### config.mk
export PLATFORM = asap7
export DESIGN_NAME = flag_stack_register
export DESIGN_NICKNAME = d
export VERILOG_FILES = /design/src/rtl/flag_stack_register_pkg.sv /design/src/rtl/flag_stack_register_lifo.sv /design/src/rtl/flag_stack_register.sv
export SDC_FILE = /design/constraint.sdc
export NUM_CORES = 1
export LEC_CHECK = 0
export BUFFER_PORTS_ARGS = -buffer_cell BUFx3_ASAP7_75t_R
export CAP_MARGIN = 20
export CORE_ASPECT_RATIO = 0.6
export CORE_MARGIN = 1.2
export CORE_UTILIZATION = 27
export CORNER = WC
export DETAILED_ROUTE_END_ITERATION = 10
export GPL_TIMING_DRIVEN = 0
export PLACE_DENSITY_LB_ADDON = 0.05
export SYNTH_ARGS = -nofsm -noshare
export SYNTH_HDL_FRONTEND = slang
export SYNTH_SLANG_ARGS = --single-unit
### constraint.sdc
# times in ps, capacitances in fF
create_clock -name clk -period 356 [get_ports clk]
set_clock_uncertainty 20 [all_clocks]
set_input_delay 71.2 -clock clk [delete_from_list [all_inputs] [get_ports clk]]
set_output_delay 71.2 -clock clk [all_outputs]
set_load 1 [all_outputs]
### src/rtl/flag_stack_register_pkg.sv
// Shared definitions for the flag register and its shadow stack.
package flag_stack_register_pkg;

    // Architectural flag bit positions
    localparam int FLAG_C = 0;
    localparam int FLAG_Z = 1;
    localparam int FLAG_N = 2;
    localparam int FLAG_V = 3;

    // Default sizing
    localparam int DEF_NUM_FLAGS   = 4;
    localparam int DEF_STACK_DEPTH = 4;

    // Width needed to count 0..d stack entries inclusive
    function automatic int depth_w(input int d);
        return $clog2(d + 1);
    endfunction

endpackage

### src/rtl/flag_stack_register_lifo.sv
// Shadow LIFO for flag save/restore: entry array, saturating depth counter,
// legality decode and the sticky misuse flag.
module flag_lifo
    import flag_stack_register_pkg::*;
#(
    parameter int NUM_FLAGS   = DEF_NUM_FLAGS,
    parameter int STACK_DEPTH = DEF_STACK_DEPTH
) (
    input  logic                                 clk,
    input  logic                                 reset,
    input  logic                                 push,
    input  logic                                 pop,
    input  logic                                 err_clr,
    input  logic [NUM_FLAGS-1:0]                 push_data,
    output logic [NUM_FLAGS-1:0]                 pop_data,
    output logic                                 pop_ok,
    output logic [depth_w(STACK_DEPTH)-1:0]      depth,
    output logic                                 full,
    output logic                                 empty,
    output logic                                 err
);

    localparam int DEPTH_W = depth_w(STACK_DEPTH);
    // Index width sized to the array so indexing is exact even for depth 1
    localparam int IDX_W   = (STACK_DEPTH > 1) ? $clog2(STACK_DEPTH) : 1;

    logic [NUM_FLAGS-1:0] mem [0:(1 << IDX_W)-1];
    logic [DEPTH_W-1:0]   depth_m1;
    logic [IDX_W-1:0]     wr_idx;
    logic [IDX_W-1:0]     rd_idx;
    logic                 push_ok;
    logic                 err_evt;

    assign full     = (depth == DEPTH_W'(STACK_DEPTH));
    assign empty    = (depth == '0);
    assign push_ok  = push & ~pop & ~full;
    assign pop_ok   = pop & ~push & ~empty;
    // Simultaneous push/pop, overflow and underflow are all misuse
    assign err_evt  = (push & pop) | (push & ~pop & full) | (pop & ~push & empty);
    assign depth_m1 = depth - DEPTH_W'(1);
    // Only consulted when the access is legal, so truncation never aliases
    assign wr_idx   = depth[IDX_W-1:0];
    assign rd_idx   = depth_m1[IDX_W-1:0];
    assign pop_data = mem[rd_idx];

    // Entry storage: written only on a legal push, contents not reset
    always_ff @(posedge clk) begin
        if (!reset && push_ok) begin
            mem[wr_idx] <= push_data;
        end
    end

    // Depth counter saturates at both ends because only legal ops move it
    always_ff @(posedge clk) begin
        if (reset) begin
            depth <= '0;
        end else if (push_ok) begin
            depth <= depth + DEPTH_W'(1);
        end else if (pop_ok) begin
            depth <= depth_m1;
        end
    end

    // Sticky error: a fresh error beats a same-cycle clear
    always_ff @(posedge clk) begin
        if (reset) begin
            err <= 1'b0;
        end else if (err_evt) begin
            err <= 1'b1;
        end else if (err_clr) begin
            err <= 1'b0;
        end
    end

endmodule

### src/rtl/flag_stack_register.sv
// Status flag register with masked ALU load, software write and a shadow
// stack for interrupt entry/return and CALL/RET.
module flag_stack_register
    import flag_stack_register_pkg::*;
#(
    parameter int NUM_FLAGS   = DEF_NUM_FLAGS,
    parameter int STACK_DEPTH = DEF_STACK_DEPTH
) (
    input  logic                             clk,
    input  logic                             reset,
    input  logic                             flag_load,
    input  logic [NUM_FLAGS-1:0]             flag_mask,
    input  logic [NUM_FLAGS-1:0]             flags_in,
    input  logic                             sw_write,
    input  logic [NUM_FLAGS-1:0]             sw_data,
    input  logic                             push,
    input  logic                             pop,
    input  logic                             err_clr,
    output logic [NUM_FLAGS-1:0]             flags,
    output logic [depth_w(STACK_DEPTH)-1:0]  depth,
    output logic                             stack_full,
    output logic                             stack_empty,
    output logic                             stack_err
);

    logic [NUM_FLAGS-1:0] flags_next;
    logic [NUM_FLAGS-1:0] pop_data;
    logic                 pop_ok;

    // The stack always saves the registered (pre-update) flags
    flag_lifo #(
        .NUM_FLAGS   (NUM_FLAGS),
        .STACK_DEPTH (STACK_DEPTH)
    ) u_lifo (
        .clk       (clk),
        .reset     (reset),
        .push      (push),
        .pop       (pop),
        .err_clr   (err_clr),
        .push_data (flags),
        .pop_data  (pop_data),
        .pop_ok    (pop_ok),
        .depth     (depth),
        .full      (stack_full),
        .empty     (stack_empty),
        .err       (stack_err)
    );

    // Next-flag priority: restore, software write, masked ALU load, hold
    always_comb begin
        flags_next = flags;
        if (pop_ok) begin
            flags_next = pop_data;
        end else if (sw_write) begin
            flags_next = sw_data;
        end else if (flag_load) begin
            flags_next = (flags & ~flag_mask) | (flags_in & flag_mask);
        end
    end

    // Flag register
    always_ff @(posedge clk) begin
        if (reset) begin
            flags <= '0;
        end else begin
            flags <= flags_next;
        end
    end

endmodule

==> results_dict.tcl, run 1 <==
set metrics [dict create \
    yosysMostFrequentCell "DFFHQNx1" \
    worstSkewPairLatency_ps 76 \
    relSlewSlack 0.732 \
    port_buffers 27 \
    period_share 1.08 \
    die_area_um2 120 \
    ant_nets 0 \
    tightest_slew_ps 85.8 \
    post_route_cells_drive_above_1_share 0.567 \
    dp.cells 231 \
    core_um2 67.7 \
    power_frac_seq 0.516 \
    intPower_uw 128 \
    synth_area_per_cell_um2 0.123 \
    yosysTopAreaCell "DFFHQNx1" \
    path_common_cell "BUFx6f" \
    die_y_um 8.98 \
    wl_per_cell_um 1.80 \
    cpPeakStageDelay_ps 84 \
    cp.required_ps 265 \
    hp-class "input pin to flop" \
    n_antenna_cell 0 \
    rsz0062_at_grt "yes" \
    outcome "complete, but fails checks" \
    yosysUniqueCellTypes 26 \
    cp-start-kind "flop" \
    swShare 0.272 \
    setup.worst_path.start "u_lifo.depth[1]" \
    peakVddDrop_uv 3360 \
    synthTopCellsByCount "24 x DFFHQNx1, 20 x OA21x2, 18 x NAND2x1, 17 x INVx1, 9 x AND3x1" \
    netlist_area_um2 19.5 \
    yosys-top-cells-area "DFFHQNx1 36%, OA21x2 10%, NAND2x1 8.1%" \
    ios 29 \
    cts_buffers 3 \
    grt_pass1_wl_um 711 \
    cts_max_path_buffers 2 \
    slowest_stage "DFFHQNx1" \
    drtIter0Drc 26 \
    crit_path_cell_trace "BUFx6f > AND3x1 > BUFx6f > BUFx6f" \
    grtUsageTotal 0.0477 \
    final_util 0.397 \
    grt_max_degree 13 \
    syn_to_final_growth_pct 37.9 \
    vias 1516 \
    synth_top_flop_cell "DFFHQNx1" \
    cts.sinks 24 \
    ff2ff_path_depth 7 \
    htreeDepth 1 \
    syn_inst 158 \
    die_x_um 13.4 \
    final_nets 231 \
    power.density_mw_per_mm2 6570 \
    path_class "flop to output pin" \
    gp_congestion 0.529 \
    yosysSeqAreaShare 0.359 \
    async_flop_share 0 \
    p_clk_frac 0.171 \
    maxCapViolCount 0 \
    p_switching_uw 48.0 \
    yosysWarnings 1 \
    fin_ws_ps -29.0 \
    via_per_inst 5.92 \
    ys_ff_latch 24 \
    floorplan.initialDensity 0.288 \
    p_comb_frac 0.313 \
    r2r_start "u_lifo.depth[1]" \
    worstHoldStart "reset" \
    worstPathArrival_ps 294 \
    grt_pass1_vias 1410 \
    post-route-drc-count 0 \
    violations "setup timing" \
    final-max-slew-violation-count 0 \
    yosysTopAreaCellShare 0.359 \
    final_hold_viol_count 0 \
    power_leakage_uw 0.386 \
    cp_max_fo 6 \
    dr.pass1.iters 2 \
    path_clk_slew_ps 38 \
    syn-num-nets 177 \
    dp_slack_ps -20.2 \
    num_rows 23 \
    fillers 351 \
    overflow 0 \
    setup_tns_ps -210 \
    drt-total-wl_um 461 \
    cts_tree "done" \
    fin_crit_ps 385 \
    root_buffer "BUFx4" \
    dp_hpwl_um 349 \
    worst_setup_path_end_kind "output pin" \
    fmax_ghz 2.60 \
    fin_cells 256 \
    setup_viol 16 \
    hold_depth 3 \
]
layer usage:
| layer | wire length (µm) | track usage | vias to the layer above |
|---|---|---|---|
| M7 | 0 | 0 | - |
| M6 | 0 | 0 | 0 |
| M5 | 12 | 0.0128 | 0 |
| M4 | 30 | 0.0215 | 12 |
| M3 | 187 | 0.0787 | 55 |
| M2 | 230 | 0.120 | 806 |
| M1 | - | - | 643 |
power by group through the flow:
stage | sequential [µW] | combinational, µW | clock, µW
after floorplan | 91.8 | 35.7 | 0
after global placement | 93.1 | 45.8 | 0
after detailed placement | 93.2 | 46.2 | 0
after CTS | 90.1 | 50.5 | 31.2
after global routing | 92.1 | 58.1 | 32.6
final | 91.2 | 55.2 | 30.2
final cells by class:
| cell class | count | area (µm²) | area share |
|---|---|---|---|
| Multi-Input combinational cell | 102 | 11.0 | 0.410 |
| Sequential cell | 24 | 7.00 | 0.260 |
| Timing Repair Buffer | 53 | 4.94 | 0.184 |
| Buffer | 11 | 1.43 | 0.0531 |
| Tap cell | 46 | 1.34 | 0.0499 |
| Inverter | 17 | 0.846 | 0.0314 |
| Clock buffer | 3 | 0.306 | 0.0114 |
cell families (layout without fill, tap and decap cells):
| logic type | Yosys count | after routing | share of synthesized area |
|---|---|---|---|
| AND/OR/NAND/NOR | 51 | 51 | 0.249 |
| AO/OA/AOI/OAI | 49 | 49 | 0.270 |
| buffers and inverters | 32 | 84 | 0.106 |
| flip-flops | 24 | 24 | 0.359 |
| XOR/XNOR | 2 | 2 | 0.0164 |
registers in the layout (all words and copies together), names as in the netlist:
| register | cells |
|---|---|
| flags | 4 |
| u_lifo.depth | 3 |
| u_lifo.err | 1 |
| u_lifo.mem | 16 |
worst max-delay path: cells and delay by family (launching register included):
family                 cells  cell delay, ps
buffers and inverters      3              87
flip-flops                 1              84
AND/OR/NAND/NOR            1              45
timing repair:
item                                    CTS  global route
hold buffers                              0             0
endpoints found under the setup margin   20            27
pin swaps                                10             6
resized for setup                        21            21
setup buffers                            18             8
stage by stage:
step           total power, µW  area [µm²]  hold slack, ps
2_1_floorplan              127        19.5            59.0
3_3_place_gp               139        23.2            61.2
3_5_place_dp               139        23.2            62.1
4_1_cts                    172        25.4            22.4
5_1_grt                    183        26.9            24.1
6_report                   177        26.9            24.0
worst paths after layout:
check,slack (ps),end
max reg2reg,-13,u_lifo.mem[2][3]
min reg2reg,61,u_lifo.mem[0][3]
max,-29,stack_empty
min,24,flags[0]
cells in the final DEF, fill, tap and decap left out, types with 3 or more instances in the layout:
cell type  synthesis  routed
DFFHQNx1          24      24
BUFx2              7      21
NAND2x2            0       8
OR5x1              3       3
AND2x2             4       4
OR2x2              4       4
OR3x1              7       7
NAND2x1           18      10
OA211x2            6       6
AO32x1             4       4
AND3x1             9       8
OAI21x1            4       4
BUFx4              0       3
AOI21x1            8       8
OA21x2            20      20
BUFx3              6      26
AO21x1             6       6
INVx1             17      14
BUFx6f             2      15
No activity file was read; power rests on OpenSTA's default activity.
==> run 2: changes to the inputs <==
Settings changed: SKIP_LAST_GASP set to 1.
==> results_dict.tcl, run 2 (synthesis results as in run 1) <==
set metrics [dict create \
    outcome "complete, but fails checks" \
    violations "setup timing" \
    grt_pass1_wl_um 712 \
    path_clk_slew_ps 38 \
    rr_endpoint "u_lifo.mem[2][2]" \
    grt_max_degree 13 \
    fin_crit_ps 385 \
    num_rows 23 \
    relSlewSlack 0.732 \
    post-route-drc-count 0 \
    dp_hpwl_um 349 \
    setup_tns_ps -190 \
    reg2reg_setup_slack_ps -16 \
    die_area_um2 120 \
    die_y_um 8.98 \
    hold_depth 3 \
    fin_cells 257 \
    maxCapViolCount 0 \
    fillers 348 \
    min_to "flags[0]" \
    p_comb_frac 0.314 \
    root_buffer "BUFx4" \
    die_x_um 13.4 \
    final_nets 232 \
    wl_m2_um 230 \
    wl_m4_um 30 \
    worst_setup_path_end_kind "output pin" \
    wl_m3_um 190 \
    swShare 0.271 \
    vias 1534 \
    n_antenna_cell 0 \
    setup_viol 16 \
    fmax_ghz 2.60 \
    cp_max_fo 6 \
    power.density_mw_per_mm2 6540 \
    worstHoldStart "reset" \
    final_cell_mix "28 x BUFx3, 24 x DFFHQNx1, 20 x BUFx2, 20 x OA21x2, 16 x BUFx6f" \
    port_buffers 27 \
    dp_slack_ps -20.2 \
    syn_to_final_growth_pct 38.3 \
    worstPathArrival_ps 294 \
    largest_reg_flops 16 \
    hp-class "input pin to flop" \
    core_um2 67.7 \
    crit_path_cell_trace "BUFx6f > AND3x1 > BUFx6f > BUFx6f" \
    peakVddDrop_uv 3320 \
    drt-total-wl_um 463 \
    cts_max_path_buffers 2 \
    ff2ff_path_depth 7 \
    path_common_cell "BUFx6f" \
    gp_congestion 0.529 \
    grt_pass1_vias 1403 \
    power_frac_seq 0.515 \
    regArea_um2 7.00 \
    post_route_cells_drive_above_1_share 0.564 \
    final_common_cell "BUFx3" \
    ant_nets 0 \
    cp.required_ps 265 \
    p_clk_frac 0.171 \
    multi_input_area_um2 11.0 \
    dr.pass1.iters 4 \
    final-max-slew-violation-count 0 \
    period_share 1.08 \
    cts_tree "done" \
    cpPeakStageDelay_ps 84 \
    htreeDepth 1 \
    via_per_inst 5.97 \
    cts_buffers 3 \
    power_leakage_uw 0.389 \
    cp-start-kind "flop" \
    rsz0062_at_grt "yes" \
    ios 29 \
    p_switching_uw 47.8 \
    final_hold_viol_count 0 \
    largestRegisters "u_lifo.mem x16, flags x4, u_lifo.depth x3" \
    tightest_slew_ps 85.6 \
    drtIter0Drc 32 \
    wl_per_cell_um 1.80 \
    worstSkewPairLatency_ps 76 \
    top_register "u_lifo.mem" \
    r2r_start "u_lifo.depth[1]" \
    grtUsageTotal 0.0477 \
    overflow 0 \
    slowest_stage "DFFHQNx1" \
    fin_ws_ps -28.9 \
    floorplan.initialDensity 0.288 \
    cts.sinks 24 \
    intPower_uw 128 \
    dp.cells 231 \
    path_class "flop to output pin" \
]
-- run 2: cell count changes in the layout (fill, tap and decap cells not counted), sizes merged --
cell	before	now
BUF	67	68
-- run 2: final cells by class --
cell class | instances | area share
timing repair buffer | 54 | 0.188
sequential | 24 | 0.259
tap | 46 | 0.0497
multi-input combinational | 102 | 0.407
inverter | 17 | 0.0314
buffer | 11 | 0.0530
clock buffer | 3 | 0.0114
-- run 2: timing repair --
item                       in CTS  in global routing
gates cloned                    0                  0
setup endpoints to repair      20                 27
hold buffers                    0                  0
setup buffers                  18                  9
gates resized for setup        16                 27
pin swaps                       8                  8
-- run 2: worst max-delay path by stage --
stage	slack [ps]	to	depth (start not counted)	from
global route	-38	stack_empty	3	u_lifo.depth[2]
finish	-29	stack_empty	4	u_lifo.depth[1]
detailed placement	-20	flags[0]	7	u_lifo.depth[1]
floorplan	-2	flags[0]	7	u_lifo.depth[1]
global placement	-25	flags[1]	7	u_lifo.depth[1]
CTS	-33	stack_full	3	u_lifo.depth[0]
-- run 2: through the flow --
stage	cell area (µm²)	hold WS, ps	utilization	power (µW)
after global placement	23.2	61.2	0.343	139
after global routing	27.0	21.4	0.398	183
after CTS	25.3	22.4	0.373	171
final	27.0	20.9	0.398	176
after floorplan	19.5	59.0	-	127
after detailed placement	23.2	62.1	0.343	139
-- run 2: per-layer routing --
metal,global-route usage,share of wire
M2,0.121,0.50
M3,0.0792,0.41
M4,0.0201,0.065
M5,0.0128,0.026
M6,0,0
M7,0,0
-- run 2: power by group through the flow --
stage          Clock (µW)  Combinational (µW)  Sequential [µW]
3_5_place_dp            0                46.2             93.2
2_1_floorplan           0                35.7             91.8
5_1_grt              32.6                58.3             91.8
4_1_cts              31.2                50.1             90.1
3_3_place_gp            0                45.8             93.1
6_report             30.1                55.4             90.9
-- run 2: worst max-delay path, delay by kind of cell (launching register included) --
kind	cells	cell delay, ps
flip-flops	1	84
buffers and inverters	3	87
AND/OR/NAND/NOR	1	45
==> run 3: changes to the inputs <==
==> constraint.sdc (replaced) <==
# times in ps, capacitances in fF
create_clock -name clk -period 356 [get_ports clk]
set_clock_uncertainty 20 [all_clocks]
set_input_delay 53.4 -clock clk [delete_from_list [all_inputs] [get_ports clk]]
set_output_delay 53.4 -clock clk [all_outputs]
set_load 1 [all_outputs]
==> results_dict.tcl, run 3 (synthesis results as in run 1) <==
set metrics [dict create \
    largestRegisters "u_lifo.mem x16, flags x4, u_lifo.depth x3" \
    worst_setup_path_end_kind "output pin" \
    die_y_um 8.98 \
    num_rows 23 \
    cp.required_ps 283 \
    vias 1489 \
    multi_input_area_um2 10.6 \
    fmax_ghz 2.71 \
    period_share 1.04 \
    htreeDepth 1 \
    port_buffers 27 \
    fin_crit_ps 369 \
    ios 29 \
    violations "setup timing" \
    crit_path_cell_trace "BUFx6f > BUFx12f > AND3x4 > BUFx6f" \
    final-max-slew-violation-count 0 \
    grt_pass1_wl_um 689 \
    largest_reg_flops 16 \
    regArea_um2 7.00 \
    r2r_start "u_lifo.depth[1]" \
    core_um2 67.7 \
    post-route-drc-count 0 \
    ant_nets 0 \
    dp_hpwl_um 349 \
    cts_max_path_buffers 2 \
    peakVddDrop_uv 3290 \
    path_clk_slew_ps 38 \
    relSlewSlack 0.740 \
    top_register "u_lifo.mem" \
    grt_pass1_vias 1387 \
    gp_congestion 0.529 \
    dpl_cell_area_um2 23.2 \
    final_hold_viol_count 0 \
    floorplan.initialDensity 0.288 \
    worstSetupEndpoint "stack_full" \
    final_common_cell "BUFx3" \
    die_x_um 13.4 \
    outcome "complete, but fails checks" \
    via_per_inst 6.00 \
    final_cell_mix "31 x BUFx3, 24 x DFFHQNx1, 20 x OA21x2, 18 x NAND2x1, 16 x BUFx2" \
    drtIter0Drc 17 \
    worstPathArrival_ps 296 \
    dr.pass1.iters 4 \
    cp_max_fo 7 \
    dp_slack_ps -20.2 \
    cts_buffers 3 \
    path_common_cell "BUFx6f" \
    slowest_stage "DFFHQNx1" \
    rsz0062_at_grt "yes" \
    cts.sinks 24 \
    syn_to_final_growth_pct 29.7 \
    setup.worst_path.start "u_lifo.depth[1]" \
    overflow 0 \
    cpPeakStageDelay_ps 85 \
    worstHoldStart "err_clr" \
    fin_area_um2 25.3 \
    final_nets 223 \
    path_class "flop to output pin" \
    rr_endpoint "flags[0]" \
    reg2reg_setup_slack_ps -7 \
    power.density_mw_per_mm2 6700 \
    cp-start-kind "flop" \
    ff2ff_path_depth 7 \
    n_antenna_cell 0 \
    post_route_cells_drive_above_1_share 0.505 \
    power_leakage_uw 0.352 \
    setup_viol 6 \
    tightest_slew_ps 83.3 \
    die_area_um2 120 \
    grt_max_degree 13 \
    worstSkewPairLatency_ps 77 \
    cts_tree "done" \
    grtUsageTotal 0.0459 \
    maxCapViolCount 0 \
    drt-total-wl_um 438 \
    fin_ws_ps -13.2 \
    fillers 356 \
    wl_per_cell_um 1.77 \
    root_buffer "BUFx4" \
    hp-class "input pin to flop" \
]
-- run 3: power by group --
group | switching [µW] | internal, µW | leakage, µW | total, µW
sequential | 8.49 | 81.9 | 0.0725 | 90.4
combinational | 18.6 | 30.0 | 0.275 | 48.9
clock | 18.4 | 12.0 | 0.00495 | 30.4
-- run 3: metal layers --
| metal | vias to the layer above | global-route usage | wire length [µm] |
|---|---|---|---|
| M5 | 0 | 0.0128 | 13 |
| M7 | - | 0 | 0 |
| M2 | 793 | 0.114 | 216 |
| M4 | 14 | 0.0201 | 27 |
| M1 | 627 | - | - |
| M3 | 55 | 0.0774 | 181 |
| M6 | 0 | 0 | 0 |
-- run 3: worst max-delay path: cells and delay by family (launching register included) --
family	cells	cell delay, ps
buffers and inverters	3	90
flip-flops	1	85
AND/OR/NAND/NOR	1	42
-- run 3: final cells by class --
cell class | count | area share
clock buffers | 3 | 0.0121
inverters | 17 | 0.0311
plain buffers | 14 | 0.0622
well taps | 46 | 0.0530
repair buffers | 42 | 0.147
flip-flops and latches | 24 | 0.276
multi-input cells | 102 | 0.418
-- run 3: how the worst min path moves through the flow --
stage	end	slack (ps)	cells past startpoint
6_report	u_lifo.err	21	4
2_1_floorplan	u_lifo.mem[0][0]	59	1
4_1_cts	u_lifo.err	20	4
5_1_grt	u_lifo.err	22	4
3_3_place_gp	u_lifo.mem[0][2]	61	1
3_5_place_dp	u_lifo.mem[0][3]	62	1
-- run 3: metrics by stage --
step	power, µW	hold WS, ps	std cells	TNS (ps)	util
floorplan	127	59.0	158	-9.75	-
global placement	139	61.2	231	-224	0.343
detailed placement	139	62.1	231	-195	0.343
CTS	170	19.9	246	-61.4	0.366
global route	176	21.8	248	-106	0.374
finish	170	21.4	248	-39.3	0.374
-- run 3: timing repair --
action	CTS	global route
resized for setup	9	6
hold buffers	0	0
endpoints found under the setup margin	15	18
pin swaps	4	1
setup buffers	13	2
gates cloned	0	0
